### src/rtl/sequence_recorder.sv
`default_nettype none
// ============================================================================
//  Module      : sequence_recorder
//  Description : Records a burst of words into an external single-port RAM
//                and plays them back one word per rate-divider tick.
//                The RAM returns read data one clock after the address.
//  Revision    : 1.0 - initial release
// ============================================================================
module sequence_recorder #(
    parameter int ADDR_W = 5,
    parameter int DATA_W = 20
) (
    input  logic              clock,
    input  logic              reset,
    input  logic              rec_start,
    input  logic              rec_stop,
    input  logic              play_start,
    input  logic [DATA_W-1:0] din,
    input  logic              din_valid,
    input  logic              tick,
    input  logic [DATA_W-1:0] ram_q,
    output logic [ADDR_W-1:0] ram_address,
    output logic [DATA_W-1:0] ram_data,
    output logic              ram_wren,
    output logic [DATA_W-1:0] dout,
    output logic              dout_valid,
    output logic [ADDR_W:0]   length,
    output logic              full,
    output logic              busy,
    output logic              play_done
);

    localparam logic [2:0] c_IDLE      = 3'd0;
    localparam logic [2:0] c_RECORD    = 3'd1;
    localparam logic [2:0] c_PLAY_REQ  = 3'd2;
    localparam logic [2:0] c_PLAY_WAIT = 3'd3;
    localparam logic [2:0] c_PLAY_OUT  = 3'd4;

    // Pointer and length carry one extra bit so a full RAM reads as 2^ADDR_W.
    localparam logic [ADDR_W:0] c_CAPACITY = {1'b1, {ADDR_W{1'b0}}};
    localparam logic [ADDR_W:0] c_ONE      = {{ADDR_W{1'b0}}, 1'b1};
    localparam logic [ADDR_W:0] c_ZERO     = '0;

    logic [2:0]        r_state;
    logic [2:0]        w_next_state;
    logic [ADDR_W:0]   r_ptr;
    logic [ADDR_W:0]   r_length;
    logic [DATA_W-1:0] r_dout;
    logic              r_dout_valid;
    logic              r_play_done;
    logic              w_full;
    logic              w_write;
    logic [ADDR_W:0]   w_ptr_inc;

    assign w_full    = (r_length == c_CAPACITY);
    assign w_ptr_inc = r_ptr + c_ONE;

    // Reset gates the write strobe so an abort mid-record never writes.
    assign w_write = (r_state == c_RECORD) && din_valid && !w_full && !reset;

    // The pointer addresses the RAM in every state; it only moves when a
    // write lands or a word is emitted, so the read address is stable
    // across PLAY_REQ and PLAY_WAIT.
    assign ram_address = r_ptr[ADDR_W-1:0];
    assign ram_data    = din;
    assign ram_wren    = w_write;
    assign dout        = r_dout;
    assign dout_valid  = r_dout_valid;
    assign length      = r_length;
    assign full        = w_full;
    assign busy        = (r_state != c_IDLE);
    assign play_done   = r_play_done;

    // State register.
    always_ff @(posedge clock) begin
        if (reset) begin
            r_state <= c_IDLE;
        end else begin
            r_state <= w_next_state;
        end
    end

    // Next-state decode; rec_start wins over a simultaneous play_start.
    always_comb begin
        w_next_state = r_state;
        case (r_state)
            c_IDLE: begin
                if (rec_start) begin
                    w_next_state = c_RECORD;
                end else if (play_start && (r_length != c_ZERO)) begin
                    w_next_state = c_PLAY_REQ;
                end
            end
            c_RECORD: begin
                if (rec_stop) begin
                    w_next_state = c_IDLE;
                end
            end
            c_PLAY_REQ: begin
                if (tick) begin
                    w_next_state = c_PLAY_WAIT;
                end
            end
            c_PLAY_WAIT: begin
                w_next_state = c_PLAY_OUT;
            end
            c_PLAY_OUT: begin
                if (w_ptr_inc == r_length) begin
                    w_next_state = c_IDLE;
                end else begin
                    w_next_state = c_PLAY_REQ;
                end
            end
            default: begin
                w_next_state = c_IDLE;
            end
        endcase
    end

    // Pointer, length, playback output register and status pulses.
    always_ff @(posedge clock) begin
        if (reset) begin
            r_ptr        <= c_ZERO;
            r_length     <= c_ZERO;
            r_dout       <= '0;
            r_dout_valid <= 1'b0;
            r_play_done  <= 1'b0;
        end else begin
            r_dout_valid <= 1'b0;
            r_play_done  <= 1'b0;
            case (r_state)
                c_IDLE: begin
                    if (rec_start) begin
                        r_ptr    <= c_ZERO;
                        r_length <= c_ZERO;
                    end else if (play_start) begin
                        if (r_length == c_ZERO) begin
                            r_play_done <= 1'b1;
                        end else begin
                            r_ptr <= c_ZERO;
                        end
                    end
                end
                c_RECORD: begin
                    if (w_write) begin
                        r_ptr    <= w_ptr_inc;
                        r_length <= r_length + c_ONE;
                    end
                end
                c_PLAY_WAIT: begin
                    // ram_q is valid now, so dout and its strobe are
                    // presented throughout the PLAY_OUT cycle.
                    r_dout       <= ram_q;
                    r_dout_valid <= 1'b1;
                end
                c_PLAY_OUT: begin
                    r_ptr <= w_ptr_inc;
                    if (w_ptr_inc == r_length) begin
                        r_play_done <= 1'b1;
                    end
                end
                default: begin
                end
            endcase
        end
    end

endmodule
`default_nettype wire

### config.mk
export PLATFORM = asap7
export DESIGN_NAME = sequence_recorder
export DESIGN_NICKNAME = d
export VERILOG_FILES = /design/src/rtl/sequence_recorder.sv
export SDC_FILE = /design/constraint.sdc
export NUM_CORES = 1
export LEC_CHECK = 0
export BUFFER_PORTS_ARGS = -buffer_cell BUFx3_ASAP7_75t_R
export CORE_ASPECT_RATIO = 0.75
export CORE_UTILIZATION = 37
export CORNER = WC
export DETAILED_ROUTE_END_ITERATION = 12
export GPL_TIMING_DRIVEN = 0
export SYNTH_ARGS = -nofsm -noshare
export SYNTH_HDL_FRONTEND = slang
export SYNTH_SLANG_ARGS = --single-unit
### constraint.sdc
# times in ps, capacitances in fF
create_clock -name clock -period 970 [get_ports clock]
set_input_delay 145.5 -clock clock [delete_from_list [all_inputs] [get_ports clock]]
set_output_delay 145.5 -clock clock [all_outputs]
set_load 0.5 [all_outputs]
==> metrics list, run 1 <==
- Result of the run: finished, final reports clean
- Mapped Cells: 296
- Clock skew on the completed layout was measured at 4.84 ps.
- The floorplan step set the die width to 13.0 um.
- Class of the tightest hold or removal check: flop to flop
- Maximum achievable frequency: 1900 MHz
- Placeable core region: 88.4 um^2
- In this run the number of H-tree levels came out at 2.
- Total wire length after detailed routing: 728 um
- The repair_antennas step left the layout with diodes totalling 0.
- In this run, CTS created clock tree buffers numbering 5.
* Via count: 2,694
- After synthesis, the netlist uses 29 different library cells.
- Post-Syn Nets: 343
- The post-route netlist has 53.1% of its cells at a drive strength greater than 1.
* Total placed instance area: 42.4 um^2
- For this run, the number of Yosys warnings is 1.
- A synthesized cell averages 0.113 um^2.
- Sorting the synthesized cells by how often they occur yields BUFx2_ASAP7_75t_R (62), INVx1_ASAP7_75t_R (45), DFFHQNx1_ASAP7_75t_R (37).
- The die covers 133 um^2.
* Power density over the cells: 2130 nW/um^2
- The number of slew-limit violations in the final report came to 0.
- Registers are responsible for 42.7% of the overall power.
- For the pin with the worst max-slew slack, the measured transition is 127 ps.
- In this run the tightest slew margin relative to its limit is 60.2%.
* Cell leakage power: 678 nW
- Once the clock tree was built, the resizer swapped 0 gates to a different size.
* Final setup violating endpoints: 0
- Dividing the detail-routed via count by the number of cells gives 6.04.
- Counting flops and latches in the post-synthesis netlist gives 37.
- Entering global routing, the biggest net connects 12 pins.
- Among all flip-flop cells after synthesis, the most frequent one is DFFHQNx1_ASAP7_75t_R.
- Library cell with the largest summed area after synthesis: DFFHQNx1_ASAP7_75t_R
- Total routing usage reported by global routing: 6.78%
* Cell breakdown of the critical path: NAND2x1 -> OR4x1 -> NOR2x1 -> BUFx3
* PnR Total Power: 0.0924 mW
* Final #Nets: 432
- The wire-length estimate of the detail-placed layout is 576 um.
* Detailed router's first-iteration violation count: 28
* Final Hold Viols: 0
- Wire length of the first global-routing pass: 1150 um
* Max FO, Critical Path: 6
* Async set-or-reset flop fraction in the synthesized netlist: 0%
- The congestion estimate from routability-driven global placement came to 0.508.
- Buffers inserted to repair hold after CTS numbered 0.
* Buffers from clock root to sink, at most: 2
* Latest clock arrival within the worst-skew pair: 80 ps
- Row generation in the floorplan step produced 30 rows.
- Cell Int Power: 0.0673 mW
- Switch Pwr: 0.0244 mW
- Combinational logic is responsible for 28.0% of the overall power.
- Of the post-synthesis cell area, the dominant cell type holds 32.2%.
- The detail route stage leaves a number of antenna-violating nets equal to 0.
- Clock-pin slew on the worst setup and hold paths: 35 ps
- Data arrival, critical path: 382 ps
- Vias in the first global route: 2,613
* Top post-synthesis cells by area: DFFHQNx1_ASAP7_75t_R (32%), BUFx2_ASAP7_75t_R (13%), OA211x2_ASAP7_75t_R (8.0%)
- Peak VDD IR: 890 uV
* Sequential element share of the synthesized area: 32.2%
- Period utilisation layout: 54.4%
* Routed wire per std cell: 1.63 um
* Number of setup buffers added after CTS: 0
- The pre-antenna-repair detailed-routing pass consisted of 2 iterations.
- Sw Ratio: 26.4%
* Crit path buf inv count: 1
- For the worst setup path, the data required time is 825 ps.
- The critical path is of the flop to output port type.
- The tightest hold path in the finished design has a slack of 111 ps.
* Height of the die: 10.2 um
- Once layout is done, the placed cells without fillers occupy 43.4 um^2.
- The worst setup path is captured at an output port.
- Type of origin of the critical path: flop
- Setup repair after global routing left no endpoint under its margin.
- From synthesis to final layout, the design area changed by 29.6%.
- Number of buffer cells added on primary ports: 82
* Clk network pwr share: 29.3%
- Largest delay share family, worst path: simple AND/OR/NAND/NOR gates
- The mapped netlist covers 33.5 um^2.
- Maximum Capacitance Violations: 0
- DP Cell Count: 438
- Number of placed I/O pins: 103
- Cell with the most instances after synthesis: BUFx2_ASAP7_75t_R
- CTS root buffer: BUFx4_ASAP7_75t_R
* Stage delay of the slowest cell on the critical path: 111 ps
* CTS tree: built
- Final Instance Count excl. Fillers: 446
- For this configuration, the core starts out at a cell density of 37.9%.
- Crit-path slowest cell: DFFHQNx1_ASAP7_75t_R
* Sinks on Clock Net: 37
* Number of design rule violations left after detail routing: 0
* Post-Route Setup TNS: 0 ps
- Global route total overflow: 0
- Tmin final: 527 ps
power groups by stage:
stage / clock network, mW / registers, mW / logic (mW)
floorplan: 0 / 0.0408 / 0.0182
global placement: 0 / 0.0409 / 0.0259
detailed placement: 0 / 0.0409 / 0.0260
CTS: 0.0274 / 0.0395 / 0.0260
global route: 0.0287 / 0.0395 / 0.0273
finish: 0.0270 / 0.0395 / 0.0259
cell type report:
class,instances,area (um^2)
Timing Repair Buffer,82,7.17
Buffer,69,5.19
Inverter,45,1.97
Clock buffer,8,0.991
Multi-Input combinational cell,145,15.5
Sequential cell,37,10.8
Fill cell,507,45.0
Tap cell,60,1.75
cell families after synthesis:
group / count (synthesis) / synth area share [%]
compound gates: 49 / 17.4
xor+xnor: 10 / 4.79
buf+inv: 114 / 21.4
flops: 37 / 32.2
simple gates: 86 / 24.2
tightest hold or removal path, delay by kind of cell (launching register included):
kind,cells,cell delay (ps)
flip-flops,1,84
AO/OA/AOI/OAI,2,27
buffers and inverters,1,24
metal layers:
layer,track usage [%],part of all wire [%],vias to the layer above,wire [um]
M1,-,-,1101,-
M2,15.9,41,1352,300
M3,11.4,40,190,289
M4,3.31,13,51,93
M5,2.85,6.2,0,45
M6,0,0,0,0
M7,0,0,-,0
registers in the layout, summed over array words and instances, names as in the netlist:
| signal | count |
|---|---|
| play_done | 1 |
| r_ptr | 6 |
| length | 6 |
| dout_valid | 1 |
| r_state | 3 |
| dout | 20 |
cells in the final DEF (no fill, tap or decap), drive strengths merged, types with 3 or more instances in the layout:
cell type    n
DFFHQN      37
NOR2        10
AOI21        3
XNOR2        8
AO32         5
AND3        12
OR3         14
AND2         3
NAND2       29
OR4          9
OAI21        4
OA21         6
INV         45
OA211       23
AO21         3
AND4         4
BUF        159
stage by stage:
stage / setup slack [ps] / util [%]
2_1_floorplan: 540 / -
4_1_cts: 439 / 49.1
5_1_grt: 425 / 49.1
6_report: 443 / 49.1
3_5_place_dp: 486 / 48.0
3_3_place_gp: 490 / 48.0
worst paths after layout:
kind	start	to	slack (ps)	depth (start not counted)
worst min-delay path	r_ptr[5]$_SDFFE_PP0P_	r_ptr[5]$_SDFFE_PP0P_	111	3
worst min register to register	r_ptr[5]$_SDFFE_PP0P_	r_ptr[5]$_SDFFE_PP0P_	111	3
worst max-delay path	r_state[1]$_SDFFE_PP0P_	ram_wren	443	4
worst max register to register	r_state[1]$_SDFFE_PP0P_	r_ptr[4]$_SDFFE_PP0P_	528	7
Power figures use the tool's default switching activity.
==> run 2, diff against run 1 <==
--- a/config.mk
+++ b/config.mk
@@ -11,6 +11,7 @@
 export CORNER = WC
 export DETAILED_ROUTE_END_ITERATION = 12
 export GPL_TIMING_DRIVEN = 0
+export PLACE_DENSITY = 0.66
 export SYNTH_ARGS = -nofsm -noshare
 export SYNTH_HDL_FRONTEND = slang
 export SYNTH_SLANG_ARGS = --single-unit
==> constraint.sdc (replaced) <==
# times in ps, capacitances in fF
create_clock -name clock -period 451 [get_ports clock]
set_input_delay 67.65 -clock clock [delete_from_list [all_inputs] [get_ports clock]]
set_output_delay 67.65 -clock clock [all_outputs]
set_load 0.5 [all_outputs]
==> metrics list, run 2 (synthesis gave the netlist of run 1 again) <==
- Max FO, Critical Path: 9
- In the detailed route, the total length drawn on M4 is 95 um.
- In this run the critical register-to-register path is captured at dout[2]$_SDFFE_PP0P_.
* Horizontal die dimension: 13.0 um
- Final Instance Count excl. Fillers: 448
- Pin placement for this block handled 103 I/O pins.
- Final Hold Viols: 0
* Class of the tightest hold or removal check: primary input to flop
- Input and output buffers added on the ports amount to 82.
- Placeable core region: 88.4 um^2
- M3 WL: 297 um
- The startpoint identified for the worst register-to-register timing path is r_state[0]$_SDFFE_PP0P_.
- For this design the ratio of total power to cell area is 4540 nW/um^2.
* Post-Route Setup TNS: 0 ps
* Total wire length after detailed routing: 736 um
* Via count: 2,732
- After global routing the overflow that remains totals 0.
- Headroom to the max-slew limit came out at 62.2%.
- Setup repair after global routing left no endpoint under its margin.
* Endpoint required time on the critical path: 383 ps
- Max-slew violation count: 0
- Endpoint of the worst hold-timing path: play_done$_SDFF_PP0_
* Min-Delay Startpoint: play_start
- The clock drives 37 sinks.
- Period utilisation layout: 96.0%
- Routed vias/inst: 6.10
* First-pass detailed-route iteration total: 4
* Worst hold path depth: 4
- After the first detailed-routing iteration, the DRC count stood at 63.
- Cell leakage power: 681 nW
* Final #Nets: 434
* Final HPWL from detailed placement: 584 um
- Routed wire per std cell: 1.64 um
* Actual transition at the worst max-transition pin: 121 ps
- Maximum Capacitance Violations: 0
- Clock-pin slew on the worst setup and hold paths: 34 ps
- Counting along the longest clock path gives a buffer depth of 2.
* Data arrival, critical path: 365 ps
* Number of buffers created by CTS: 5
* Flip-flop count of the largest register, all copies and words added: 20
* Length of routed wiring on M2: 295 um
- In this run the clock root is driven by a BUFx4_ASAP7_75t_R.
- Diodes inserted: 0
- Type of origin of the critical path: flop
* Final ANT Viol Nets: 0
* H-tree depth: 2
- R2R cell count: 7
- Maximum achievable frequency: 2310 MHz
- CP Class: flop to output port
- The die is 10.2 um tall.
* Latest clock arrival within the worst-skew pair: 79 ps
- The number of global-route vias before repair came to 2,639.
- The floorplan has 30 rows.
- The library cells used most frequently in the layout, excluding fill and tap cells, are BUFx3_ASAP7_75t_R (89), BUFx2_ASAP7_75t_R (64), INVx1_ASAP7_75t_R (45).
- For flop-to-flop paths, the worst setup slack is 24 ps.
- Result of the run: finished, final reports clean
- PnR Total Power: 0.198 mW
- The first global-routing pass estimated 1180 um of wire.
* CTS tree: built
* Die ar.: 133 um^2
* Worst setup skew after layout: 4.49 ps
* Critical path capture point type: output port
* Final setup violating endpoints: 0
- In the final layout, the share of cells above drive strength 1 is 53.6%.
- DP Cell Count: 438
* Total routing usage reported by global routing: 6.92%
* Maximum number of pins on one net before global-route repair: 12
* Number of design rule violations left after detail routing: 0
- Across the VDD grid, the largest voltage drop is 2330 uV.
- The smallest clock period supported by the final layout is computed as 433 ps.
* Effective utilization at floorplan: 37.9%
- Gpl congestion: 0.520
* Growth of design area from synthesis to finish: 30.1%
* Commonest non-fill, non-tap cell in the layout: BUFx3_ASAP7_75t_R
-- run 2: cell count changes in the layout (fill, tap and decap cells not counted), sizes merged --
cell  previous run  this run
BUF            159       161
-- run 2: routing by layer --
layer / global-route usage [%] / part of all wire, % / vias to the layer above
M1: - / - / 1105
M4: 3.34 / 13 / 51
M3: 11.7 / 40 / 185
M6: 0 / 0 / 0
M7: 0 / 0 / -
M2: 16.0 / 40 / 1391
M5: 3.08 / 6.5 / 0
-- run 2: worst max-delay path, cell delays in order (launching register included) --
cell and delay, ps:
DFFHQNx1_ASAP7_75t_R 78, BUFx2_ASAP7_75t_R 50, AND5x2_ASAP7_75t_R 61, AND2x4_ASAP7_75t_R 37, NOR2x1_ASAP7_75t_R 24, BUFx3_ASAP7_75t_R 34
-- run 2: through the flow --
| stage | setup WS, ps | hold WS (ps) | cell area (um^2) | utilization (%) |
|---|---|---|---|---|
| 2_1_floorplan | 42.6 | 94.5 | 33.5 | - |
| 3_3_place_gp | 14.6 | 109 | 42.4 | 48.0 |
| 3_5_place_dp | 14.7 | 116 | 42.4 | 48.0 |
| 4_1_cts | 1.32 | 37.9 | 43.4 | 49.1 |
| 5_1_grt | 4.95 | 38.2 | 43.6 | 49.3 |
| 6_report | 18.0 | 39.9 | 43.6 | 49.3 |
-- run 2: repair_timing --
action	4_1_cts	5_1_grt
endpoints found under the setup margin	0	4
hold buffers	0	0
resized for setup	0	1
endpoints found under the hold margin	0	0
setup buffers	0	2
-- run 2: worst max path at each step --
stage | startpoint | to | cells after the start
5_1_grt | r_state[2]$_SDFFE_PP0P_ | r_ptr[1]$_SDFFE_PP0P_ | 7
3_3_place_gp | r_state[1]$_SDFFE_PP0P_ | r_ptr[4]$_SDFFE_PP0P_ | 7
4_1_cts | r_state[1]$_SDFFE_PP0P_ | ram_wren | 4
6_report | length[0]$_SDFFE_PP0P_ | ram_wren | 5
3_5_place_dp | r_state[1]$_SDFFE_PP0P_ | r_ptr[4]$_SDFFE_PP0P_ | 7
2_1_floorplan | r_state[1]$_SDFFE_PP0P_ | r_ptr[1]$_SDFFE_PP0P_ | 7
-- run 2: layout make-up --
class	count	area, um^2
Sequential cell	37	10.8
Timing Repair Buffer	84	7.33
Buffer	69	5.19
Multi-Input combinational cell	145	15.5
Clock buffer	8	0.991
Fill cell	525	44.8
Inverter	45	1.97
Tap cell	60	1.75
-- run 2: power by group --
part	total (mW)	internal [mW]	switching [mW]
logic	0.0558	0.0314	0.0239
clock network	0.0573	0.0318	0.0255
registers	0.0846	0.0821	0.00233
total	0.198	0.145	0.0517
==> run 3, diff against run 2 <==
==> constraint.sdc (replaced) <==
# times in ps, capacitances in fF
create_clock -name clock -period 451 [get_ports clock]
set_input_delay 45.1 -clock clock [delete_from_list [all_inputs] [get_ports clock]]
set_output_delay 45.1 -clock clock [all_outputs]
set_load 0.5 [all_outputs]
==> metrics list, run 3 (synthesis gave the netlist of run 1 again) <==
- Path length in cells of the critical path: 7
- Maximum number of pins on one net before global-route repair: 12
- The floorplan step defined a die boundary enclosing 133 um^2.
- Maximum achievable frequency: 2340 MHz
- The critical path contains buffers and inverters numbering 4 combined.
* Cell leakage power: 681 nW
* Fraction of layout instances using a drive strength above 1: 53.4%
- The first global-routing pass estimated 1180 um of wire.
* CTS tree: built
* Post-CTS Resized: 0
* Buffers from clock root to sink, at most: 2
- For this design, the CTS-stage hold fixing added 0 buffers.
* Total wire length after detailed routing: 736 um
* Endpoint required time on the critical path: 513 ps
* Flip-flop count of the largest register, all copies and words added: 20
- For this block, the initial DRC count from the detailed router was 63.
- The number of clock buffers added by TritonCTS is 5.
- Vias in the first global route: 2,639
- Commonest cells after routing, fill and taps aside: BUFx3_ASAP7_75t_R (89), BUFx2_ASAP7_75t_R (64), INVx1_ASAP7_75t_R (45)
- STA classifies the critical path startpoint as a flop.
* Class of the tightest hold or removal check: primary input to flop
- H-tree depth: 2
- The routed design uses 95 um of M4 wire.
* Crit-path slowest cell: DFFHQNx1_ASAP7_75t_R
- Fill cell instance count of the final layout: 523
- Global route total overflow: 0
* Placeable core region: 88.4 um^2
- Effective utilization at floorplan: 37.9%
* Number of design rule violations left after detail routing: 0
- Routed wire per std cell: 1.64 um
* First-pass detailed-route iteration total: 4
- The clock reaches the later pin of the worst-skew pair after 79 ps.
- Via count: 2,732
- The worst hold path passes through 4 cells.
- On the final layout, the worst hold slack is 17.4 ps.
- For this run, the post-layout net count is 434.
- Number of placed I/O pins: 103
* R2R cell count: 7
- VDD sags by at most 2330 uV.
* Final HPWL from detailed placement: 584 um
- Normalized max-slew margin: 62.2%
- Power spread over the standard cell area amounts to 4540 nW/um^2.
- The congestion estimate from routability-driven global placement came to 0.520.
- Of all nets on the critical path, the largest fanout is 10.
- Maximum Capacitance Violations: 0
- Data arrival, critical path: 489 ps
* Max-slew violation count: 0
* Final setup violating endpoints: 0
- Summed over all failing endpoints, the final setup total negative slack is 0 ps.
- The cell that appears most often on the critical path is BUFx2_ASAP7_75t_R.
* Actual transition at the worst max-transition pin: 121 ps
* Stage delay of the slowest cell on the critical path: 100 ps
- Growth of design area from synthesis to finish: 30.1%
- End-of-flow core utilization: 49.3%
* Horizontal die dimension: 13.0 um
* CP Class: flop to flop
- In the global route stage, overall resource usage came out at 6.92%.
- The root buffer cell chosen for the clock tree is BUFx4_ASAP7_75t_R.
- Worst setup skew after layout: 4.49 ps
* M3 WL: 297 um
- Height of the die: 10.2 um
* Diodes inserted: 0
- Commonest non-fill, non-tap cell in the layout: BUFx3_ASAP7_75t_R
- The run finished with clean final reports.
- After clock tree synthesis, the clock-pin slew on the worst setup and hold paths is 34 ps.
* Period utilisation layout: 94.6%
- Critical path capture point type: flop
* Final Hold Viols: 0
* Routed vias/inst: 6.10
- Tmin final: 427 ps
- Buffers placed on the I/O ports in this run total 82.
* Cell breakdown of the critical path: BUFx2 -> OR3x1 -> BUFx2 -> BUFx2 -> NAND2x1 -> OA211x2 -> BUFx2
* Number of setup buffers added after CTS: 0
- Final ANT Viol Nets: 0
- Sinks on Clock Net: 37
* Cell row count: 30
- Largest delay share family, worst path: buffers and inverters
* Unrepaired setup endpoints after global routing: false
- In the final routing, the length of wire on M2 measures 295 um.
[run 3: cell types whose count changed in the layout (fill, tap and decap cells not counted)]
cell	delta
DFFHQNx1_ASAP7_75t_R	+1
DFFHQNx2_ASAP7_75t_R	-1
[run 3: cell type report]
| class | count | area [um^2] | area share [%] |
|---|---|---|---|
| multi-input combinational | 145 | 15.5 | 35.7 |
| sequential | 37 | 10.8 | 24.8 |
| timing repair buffer | 84 | 7.33 | 16.8 |
| buffer | 69 | 5.19 | 11.9 |
| inverter | 45 | 1.97 | 4.52 |
| tap | 60 | 1.75 | 4.02 |
| clock buffer | 8 | 0.991 | 2.28 |
[run 3: where the power goes]
group	total [mW]	leakage, nW	switching (mW)	internal, mW
registers	0.0846	94.5	0.00233	0.0821
clock network	0.0573	17.7	0.0255	0.0318
logic	0.0558	568	0.0239	0.0314
total	0.198	681	0.0517	0.145
[run 3: worst reg2reg max path, stage delays in order, from the launching register on]
cell and delay (ps):
DFFHQNx1_ASAP7_75t_R 100, BUFx2_ASAP7_75t_R 60, OR3x1_ASAP7_75t_R 50, BUFx2_ASAP7_75t_R 41
BUFx2_ASAP7_75t_R 64, NAND2x1_ASAP7_75t_R 28, OA211x2_ASAP7_75t_R 42, BUFx2_ASAP7_75t_R 26
[run 3: stage by stage]
step	power (mW)	area [um^2]	std cells	setup slack, ps
after floorplan	0.126	33.5	296	42.6
after global placement	0.143	42.4	438	14.6
after detailed placement	0.143	42.4	438	14.7
after CTS	0.199	43.4	446	11.5
after global routing	0.205	43.6	448	1.84
final	0.198	43.6	448	24.3
[run 3: worst paths after layout]
check,startpoint,to,slack (ps)
setup / recovery,r_state[0]$_SDFFE_PP0P_,dout[2]$_SDFFE_PP0P_,24
hold / removal,play_start,play_done$_SDFF_PP0_,17
setup reg to reg,r_state[0]$_SDFFE_PP0P_,dout[2]$_SDFFE_PP0P_,24
hold reg to reg,r_ptr[5]$_SDFFE_PP0P_,r_ptr[5]$_SDFFE_PP0P_,116
[run 3: layer usage]
layer,GRT usage (%),vias to the layer above,share of wire [%]
M1,-,1105,-
M2,16.0,1391,40
M3,11.7,185,40
M4,3.34,51,13
M5,3.08,0,6.5
M6,0,0,0
M7,0,-,0
